### config.mk
export PLATFORM = asap7
export DESIGN_NAME = pulse_train_gen
export DESIGN_NICKNAME = d
export VERILOG_FILES = /design/src/rtl/pulse_train_gen_pkg.sv /design/src/rtl/pulse_train_gen_phase_timer.sv /design/src/rtl/pulse_train_gen.sv
export SDC_FILE = /design/constraint.sdc
export NUM_CORES = 1
export LEC_CHECK = 0
export ABC_AREA = 1
export BUFFER_PORTS_ARGS = -buffer_cell BUFx2_ASAP7_75t_R
export CAP_MARGIN = 25
export CORE_MARGIN = 1
export CORE_UTILIZATION = 64
export CORNER = BC
export CTS_CLUSTER_SIZE = 20
export DETAILED_ROUTE_END_ITERATION = 8
export GPL_TIMING_DRIVEN = 0
export HOLD_SLACK_MARGIN = 5.0
export PLACE_DENSITY = 0.93
export SYNTH_ARGS = -nofsm -noshare
export SYNTH_HDL_FRONTEND = slang
export SYNTH_SLANG_ARGS = --single-unit
### constraint.sdc
# times in ps, capacitances in fF
create_clock -name clk -period 619 [get_ports clk]
set_input_delay 30.95 -clock clk [delete_from_list [all_inputs] [get_ports clk]]
set_output_delay 30.95 -clock clk [all_outputs]
set_load 0.5 [all_outputs]
### src/rtl/pulse_train_gen_pkg.sv
// rtl/pulse_train_gen_pkg.sv - shared FSM encodings and default widths for the pulse-train generator
package pulse_train_gen_pkg;

  localparam int CNT_W_DEF = 8;
  localparam int WID_W_DEF = 8;

  localparam logic [1:0] ST_IDLE = 2'd0;
  localparam logic [1:0] ST_HIGH = 2'd1;
  localparam logic [1:0] ST_LOW  = 2'd2;
  localparam logic [1:0] ST_DONE = 2'd3;

endpackage

### src/rtl/pulse_train_gen_phase_timer.sv
// rtl/pulse_train_gen_phase_timer.sv - loadable down-counter timing one HIGH or LOW phase
module pulse_train_gen_phase_timer #(
  parameter int WID_W = 8
) (
  input  logic             clk,
  input  logic             reset,
  input  logic             load,
  input  logic [WID_W-1:0] load_value,
  output logic             expired
);

  logic [WID_W-1:0] value;

  // Loaded with width-1 so that a phase lasts load_value+1 cycles.
  always_ff @(posedge clk) begin
    if (reset) begin
      value <= '0;
    end else if (load) begin
      value <= load_value;
    end else if (value != '0) begin
      value <= value - WID_W'(1);
    end
  end

  assign expired = (value == '0);

endmodule

### src/rtl/pulse_train_gen.sv
// rtl/pulse_train_gen.sv - programmable pulse-train transmitter with edge counters and abort
module pulse_train_gen
  import pulse_train_gen_pkg::*;
#(
  parameter int CNT_W = CNT_W_DEF,
  parameter int WID_W = WID_W_DEF
) (
  input  logic             clk,
  input  logic             reset,
  input  logic             start,
  input  logic             abort,
  input  logic [CNT_W-1:0] num_pulses,
  input  logic [WID_W-1:0] high_cycles,
  input  logic [WID_W-1:0] low_cycles,
  output logic             pulse_out,
  output logic             busy,
  output logic             done,
  output logic [CNT_W-1:0] pos_sent,
  output logic [CNT_W-1:0] neg_sent
);

  logic [1:0]       state;
  logic [CNT_W-1:0] pulses_left;
  logic [WID_W-1:0] h_m1;
  logic [WID_W-1:0] l_m1;
  logic [WID_W-1:0] high_m1_in;
  logic [WID_W-1:0] low_m1_in;
  logic             accept;
  logic             more;
  logic             expired;
  logic             timer_load;
  logic [WID_W-1:0] timer_value;

  // Widths are stored minus one; a programmed 0 behaves like 1.
  assign high_m1_in = (high_cycles == '0) ? '0 : high_cycles - WID_W'(1);
  assign low_m1_in  = (low_cycles  == '0) ? '0 : low_cycles  - WID_W'(1);
  assign accept     = start && (state == ST_IDLE || state == ST_DONE);
  assign more       = (pulses_left > CNT_W'(1));

  always_comb begin
    timer_load  = 1'b0;
    timer_value = h_m1;
    if (accept) begin
      timer_load  = (num_pulses != '0);
      timer_value = high_m1_in;
    end else if (!abort && expired) begin
      if (state == ST_HIGH) begin
        timer_load  = 1'b1;
        timer_value = l_m1;
      end else if (state == ST_LOW && more) begin
        timer_load  = 1'b1;
        timer_value = h_m1;
      end
    end
  end

  pulse_train_gen_phase_timer #(.WID_W(WID_W)) u_phase_timer (
    .clk        (clk),
    .reset      (reset),
    .load       (timer_load),
    .load_value (timer_value),
    .expired    (expired)
  );

  always_ff @(posedge clk) begin
    if (reset) begin
      state       <= ST_IDLE;
      pulse_out   <= 1'b0;
      busy        <= 1'b0;
      done        <= 1'b0;
      pos_sent    <= '0;
      neg_sent    <= '0;
      pulses_left <= '0;
      h_m1        <= '0;
      l_m1        <= '0;
    end else begin
      done <= 1'b0;
      case (state)
        ST_IDLE, ST_DONE: begin
          state <= ST_IDLE;
          if (start) begin
            h_m1        <= high_m1_in;
            l_m1        <= low_m1_in;
            pulses_left <= num_pulses;
            neg_sent    <= '0;
            if (num_pulses == '0) begin
              state    <= ST_DONE;
              done     <= 1'b1;
              pos_sent <= '0;
            end else begin
              state     <= ST_HIGH;
              busy      <= 1'b1;
              pulse_out <= 1'b1;
              pos_sent  <= CNT_W'(1);
            end
          end
        end
        ST_HIGH: begin
          // Abort wins over phase expiry; the falling edge it causes still counts.
          if (abort || expired) begin
            pulse_out <= 1'b0;
            neg_sent  <= neg_sent + CNT_W'(1);
            state     <= abort ? ST_IDLE : ST_LOW;
            busy      <= !abort;
          end
        end
        default: begin
          if (abort) begin
            state <= ST_IDLE;
            busy  <= 1'b0;
          end else if (expired) begin
            if (more) begin
              state       <= ST_HIGH;
              pulse_out   <= 1'b1;
              pos_sent    <= pos_sent + CNT_W'(1);
              pulses_left <= pulses_left - CNT_W'(1);
            end else begin
              state <= ST_DONE;
              busy  <= 1'b0;
              done  <= 1'b1;
            end
          end
        end
      endcase
    end
  end

endmodule
==> run_results.csv, run 1 <==
group,metric,value,unit
worst_setup_path,crit_family,"simple AND/OR/NAND/NOR gates",
yosys,ys_warn_count,1,
pwr,powerDensity,7588,mW/mm^2
routing,m2_length,342,microns
die,die_area,121.4,sq um
sta,drv_slew,0,
worst_setup_path,slowest_delay,49,ps
clock_network,root_buffer,"BUFx2",
routing,wire_per_inst,1.640,microns
sta,max_slew.worst_pin.slew,94.48,ps
pwr,pwr-share-comb,45.3,%
sta,tns,0,ps
routing,drtPass1Iterations,2,
pwr,leakage,34.55,nW
yosys,syn-instance-count,441,
placement,numPortBuffers,45,
final_layout,n_antenna_cell,0,
routing,drtAntennaViolNets,0,
sta,relSlewSlack,70.48,%
die,row_count,33,
yosys,synthTopCellsByCount,"NAND2x1 (64), INVx1 (60), NOR2x1 (56)",
worst_setup_path,cp.arrival,298,ps
clock_network,cts_tree,"built",
clock_network,post-cts-setup-buffers,0,
sta,period_minus_slack,264.8,ps
worst_setup_path,crit_fanout,10,
final_layout,nNetsFinal,522,
worst_setup_path,crit_required,652,ps
yosys,syn-num-nets,469,
yosys,ys_ff_latch,53,
yosys,synth_top_area_cell,"DFFHQNx1",
global_routing,overflow,0,
routing,vias_per_cell,6.531,
sta,hold_violations,0,
routing,drt_iter0_drc,49,
pwr,netSwitchingFraction,40.64,%
worst_setup_path,cp_slowest_cell,"DFFHQNx1",
clock_network,clockBufferDepth,2,
yosys,seq_area_frac_synth,29.68,%
worst_setup_path,cp_cell_sequence,"NAND2x1 -> NOR2x2 -> NAND2x1 -> NOR2x1 -> NAND2x1 -> AOI21x1 -> INVx3 -> BUFx4f -> AOI211x1 -> NOR2x1",
routing,wl_m3,457,microns
clock_network,clock_latency,43,ps
sta,period_share,42.78,%
sta,rsz0062_at_grt,"no",
pwr,ir_drop,2158,uV
worst_setup_path,worstSetupStartpointType,"register",
yosys,synthesis.area,52.08,sq um
worst_setup_path,critical_path_class,"reg -> reg",
worst_setup_path,critPathBufInv,2,
global_routing,grt_max_degree,16,
placement,dp_hpwl,739.6,microns
yosys,ys_top_cells_by_area,"DFFHQNx1 (30%), NAND2x1 (11%), NOR2x1 (9.4%)",
pwr,total_power,0.4415,mW
final_layout,drive_above_1_share,23.84,%
worst_setup_path,cp_common_cell,"NAND2x1",
yosys,synth_top_area_share,29.68,%
run,drv_cap,0,
clock_network,cts_inserted_buffers,5,
clock_network,htree_levels,2,
clock_network,clkSlewWorstSetupHoldPaths,34,ps
pwr,clkPwrFrac,16.3,%
outcome,status,"finished, final reports clean",
sta,fin_skew,3.731,ps
die,start_util,65.21,%
die,die_w,11.02,microns
routing,drt_wl_total,920,microns
pwr,power.switching,0.1794,mW
routing,routed.top_layer,"M5",
routing,drc,0,
sta,clock.fmax,3.776,GHz
yosys,async_flop_share,0,%
routing,routed-wl-m4,98,microns
clock_network,cts.sink_count,53,
routing,num_vias,3664,
pwr,internal-power,0.2621,mW
sta,setup_viol,0,
final_layout,syn2layout_area_growth,11.73,%
placement,gp_congestion,0.5609,
yosys,ys_types,31,
hold_path,hp-class,"in -> reg",
global_routing,grt_pass1_wl,1.557,mm
worst_setup_path,crit_path_end_kind,"register",
yosys,syn_area_per_cell,0.1181,sq um
yosys,synth-main-ff-cell,"DFFHQNx1",
die,ios,47,
global_routing,grt_pass1_vias,3667,
yosys,yosysMostFrequentCell,"NAND2x1",
pwr,p_seq_share,38.4,%
die,die_h,11.02,microns
die,core-area,79.87,sq um
global_routing,grt_util_all_layers,9.613,%
[kinds of logic (layout without fill, tap and decap cells)]
kind of cell,Yosys count,after routing,share of synthesized area (%)
AOI/OAI and AO/OA,121,121,26.51
xor gates and xnor gates,13,13,4.003
buffers and inverters,73,127,7.139
DFF,53,53,29.68
and+or+nand+nor,181,181,32.67
[state kept, by name, indices dropped and copies added, names as in the netlist]
signal,flops
state,2
pulses_left,8
busy,1
neg_sent,8
h_m1,8
pulse_out,1
done,1
pos_sent,8
u_phase_timer.value,8
l_m1,8
[timing repair]
action	in CTS	in global routing
hold endpoints to repair	1	0
gates resized for setup	0	0
hold buffers	1	0
setup endpoints to repair	0	0
[per-stage QoR]
stage	setup slack (ps)	utilization, %	hold WS [ps]	instance area (sq um)	std cells
CTS	358.6	72.86	6.326	58.19	561
global route	344.4	72.86	5.626	58.19	561
global placement	362.3	71.72	36.01	57.28	552
floorplan	381.7	-	34.95	52.08	441
finish	354.2	72.86	5.775	58.19	561
detailed placement	360.5	71.72	36.05	57.28	552
[path summary, 6_finish.rpt]
path | slack, ps | cells past startpoint | start | endpoint
worst max-delay path | 354 | 10 | u_phase_timer.value[0] | pulses_left[0]
worst min-delay path | 6 | 3 | low_cycles[0] | l_m1[0]
worst max register to register | 354 | 10 | u_phase_timer.value[0] | pulses_left[0]
worst min register to register | 38 | 1 | pulse_out | pulse_out
[cell type report]
cell class | count | area, sq um
Sequential cell | 53 | 15.45
Clock buffer | 8 | 0.8311
Timing Repair Buffer | 46 | 3.353
Inverter | 63 | 2.858
Fill cell | 407 | 21.68
Multi-Input combinational cell | 315 | 32.91
Tap cell | 66 | 1.925
Buffer | 10 | 0.8602
[power by group through the flow]
stage | sequential, mW | clock (mW) | combinational [mW]
after floorplan | 0.173 | 0 | 0.176
after global placement | 0.174 | 0 | 0.196
after detailed placement | 0.175 | 0 | 0.199
after CTS | 0.170 | 0.0716 | 0.199
after global routing | 0.171 | 0.0754 | 0.209
final | 0.170 | 0.0719 | 0.200
[placed cells by master (no fill, tap or decap), drive strengths merged]
cell type	count
AND2	23
AND3	9
AND4	1
AO21	24
AO22	1
AO32	1
AOI21	41
AOI211	4
AOI22	2
BUF	64
DFFHQN	53
INV	63
NAND2	65
NAND3	8
NOR2	59
NOR3	4
OA21	6
OAI21	36
OAI22	6
OR2	5
OR3	3
OR4	4
XNOR2	4
XOR2	9
[tightest hold or removal path, cell delays in order]
cell,delay [ps]
BUFx2,13
OR4x1,13
OAI22x1,6
[metal layers]
metal	global-route usage, %	up-vias
M7	0	-
M6	0	0
M5	2.355	0
M4	3.022	27
M3	20.49	202
M2	20.62	1910
M1	-	1525
Note: power is estimated with default switching activity, not from simulation.
==> run 2, diff against run 1 <==
CORE_UTILIZATION = 53   (was 64)
PLACE_DENSITY = 0.83   (was 0.93)
clock period = 235 ps   (was 619 ps; I/O delays follow)
==> run 2 against run 1 <==
  * Global-route usage shrank 0.58 points
  * Via count grew 8.0%
  * Setup slack lost 350 ps
  * Flip-flop and latch count is the same
  * Combinational power grew to 3.0 times the previous value
  * Die area grew 17%
  * Count of clock-buffer cells in the layout is the same
  * Critical endpoint is now pulses_left[5]
  * Clock power grew to 2.6 times the previous value
  * Utilization shrank 7.6 points
  * Largest cell class unchanged
==> run_results.csv, run 2 (synthesis gave the netlist of run 1 again) <==
group,metric,value,unit
sta,hold_ws,6.234,ps
final_layout,final_common_cell,"BUFx2",
pwr,p_seq_share,35.8,%
die,core-area,96.05,sq um
global_routing,grt_pass1_wl,1.670,mm
clock_network,clock_latency,44,ps
clock_network,clockBufferDepth,2,
placement,placed_cells,558,
worst_setup_path,r2r_cells,10,
worst_setup_path,critPathBufInv,4,
worst_setup_path,rr_endpoint,"pulses_left[5]",
routing,num_vias,3958,
final_layout,final_area,62.65,sq um
routing,drc,0,
clock_network,cts.sink_count,53,
final_layout,regArea,15.45,sq um
placement,dp_hpwl,752,microns
die,die_area,141.9,sq um
final_layout,nNetsFinal,571,
final_layout,fin_util,65.22,%
run,drv_cap,0,
worst_setup_path,cp_cell_sequence,"BUFx3 -> BUFx3 -> NAND2x1 -> NOR2x1 -> NOR2x1 -> AOI21x1 -> INVx3 -> BUFx4f -> OAI21x1 -> AOI21x1",
placement,dpl_cell_area,57.46,sq um
pwr,internal-power,0.7383,mW
placement,pre_cts_slack,-22.45,ps
worst_setup_path,critPathCapture,"pulses_left[5]",
worst_setup_path,crit_required,267,ps
die,die_h,11.91,microns
hold_path,hp-class,"in -> reg",
pwr,leakage,37.85,nW
worst_setup_path,critical_path_class,"reg -> reg",
routing,wire_per_inst,1.625,microns
die,ios,47,
pwr,powerDensity,19840,mW/mm^2
placement,gp_congestion,0.5646,
outcome,status,"finished, final reports clean",
clock_network,cts_inserted_buffers,5,
worst_setup_path,r2r-start,"state[0]",
global_routing,grt_max_degree,16,
sta,max_slew.worst_pin.slew,81.60,ps
routing,drtAntennaViolNets,0,
die,row_count,36,
clock_network,htree_levels,2,
clock_network,clkSlewWorstSetupHoldPaths,36,ps
final_layout,drive_above_1_share,31.99,%
clock_network,root_buffer,"BUFx2",
routing,routed-wl-m4,97,microns
pwr,netSwitchingFraction,40.60,%
routing,wl_m3,498,microns
routing,drt_iter0_drc,88,
sta,drv_slew,0,
final_layout,fill_cells,503,
global_routing,grt_util_all_layers,9.036,%
global_routing,grt_pass1_vias,3858,
worst_setup_path,cp.depth,10,
sta,fin_skew,4.417,ps
placement,numPortBuffers,45,
worst_setup_path,crit_fanout,10,
final_layout,multi_input_area,33.33,sq um
worst_setup_path,crit_path_end_kind,"register",
final_layout,final_cells,616,
routing,drtPass1Iterations,2,
sta,period_minus_slack,231.4,ps
worst_setup_path,cp.arrival,263,ps
sta,final.setup.worst_slack,3.635,ps
routing,m2_length,371,microns
hold_path,holdPathStages,5,
final_layout,n_antenna_cell,0,
worst_setup_path,crit_family,"buffers and inverters",
sta,setup_viol,0,
worst_setup_path,slowest_delay,46,ps
sta,clock.fmax,4.322,GHz
global_routing,overflow,0,
worst_setup_path,crit_start,"state[0]",
clock_network,cts_tree,"built",
sta,relSlewSlack,74.50,%
sta,hold_violations,0,
final_layout,final_cell_mix,"BUFx2 (88), NAND2x1 (61), INVx1 (59)",
die,die_w,11.91,microns
sta,period_share,98.45,%
final_layout,syn2layout_area_growth,20.30,%
worst_setup_path,rrSetupSlack,4,ps
routing,vias_per_cell,6.425,
pwr,pwr-share-comb,48.9,%
die,start_util,54.22,%
pwr,clkPwrFrac,15.3,%
pwr,power.switching,0.5047,mW
pwr,ir_drop,6074,uV
routing,drt_wl_total,1.001,mm
worst_setup_path,worstSetupStartpointType,"register",
worst_setup_path,cp_slowest_cell,"DFFHQNx1",
-- run 2: how the worst min path moves through the flow --
stage	endpoint	slack [ps]	startpoint
after floorplan	l_m1[0]	18	low_cycles[0]
after global placement	pulses_left[0]	33	num_pulses[0]
after detailed placement	pulses_left[0]	32	num_pulses[0]
after global routing	pulses_left[2]	5	num_pulses[2]
final	pulses_left[2]	6	num_pulses[2]
after CTS	pulses_left[2]	6	num_pulses[2]
-- run 2: stage by stage --
stage	total power [mW]	TNS (ps)
6_report	1.243	0
5_1_grt	1.281	-0.4121
4_1_cts	1.198	-1.357
3_5_place_dp	0.9858	-334.8
3_3_place_gp	0.9777	-319.6
2_1_floorplan	0.9187	-1.285
-- run 2: worst register-to-register path, stage delays in order, from the launching register on --
cell,delay [ps]
DFFHQNx1,46
BUFx3,18
BUFx3,14
NAND2x1,19
NOR2x1,23
NOR2x1,19
AOI21x1,18
INVx3,17
BUFx4f,26
OAI21x1,12
AOI21x1,10
-- run 2: power groups by stage --
stage | registers, mW | logic [mW] | clock network (mW)
after global placement | 0.460 | 0.518 | 0
after floorplan | 0.456 | 0.462 | 0
after global routing | 0.448 | 0.633 | 0.200
final | 0.445 | 0.608 | 0.190
after detailed placement | 0.460 | 0.525 | 0
after CTS | 0.446 | 0.561 | 0.191
-- run 2: final cells by class --
type	count	area share, %
plain buffers	10	1.373
flip-flops and latches	53	24.67
clock buffers	8	1.327
well taps	72	3.351
inverters	63	4.585
repair buffers	95	11.50
multi-input cells	315	53.20
-- run 2: per-layer routing --
metal	part of all wire, %	global-route usage [%]	vias up
M7	0	0	-
M6	0	0	0
M5	3.4	2.306	0
M4	9.7	2.429	40
M3	50	18.75	200
M2	37	20.31	2096
M1	-	-	1622
-- run 2: what timing repair did --
| item | CTS | global route |
|---|---|---|
| cloned | 0 | 0 |
| gates resized for setup | 4 | 3 |
| setup buffers | 6 | 13 |
| pin swaps | 3 | 3 |
| setup endpoints to repair | 25 | 17 |
| endpoints found under the hold margin | 23 | 0 |
| hold buffers | 31 | 0 |
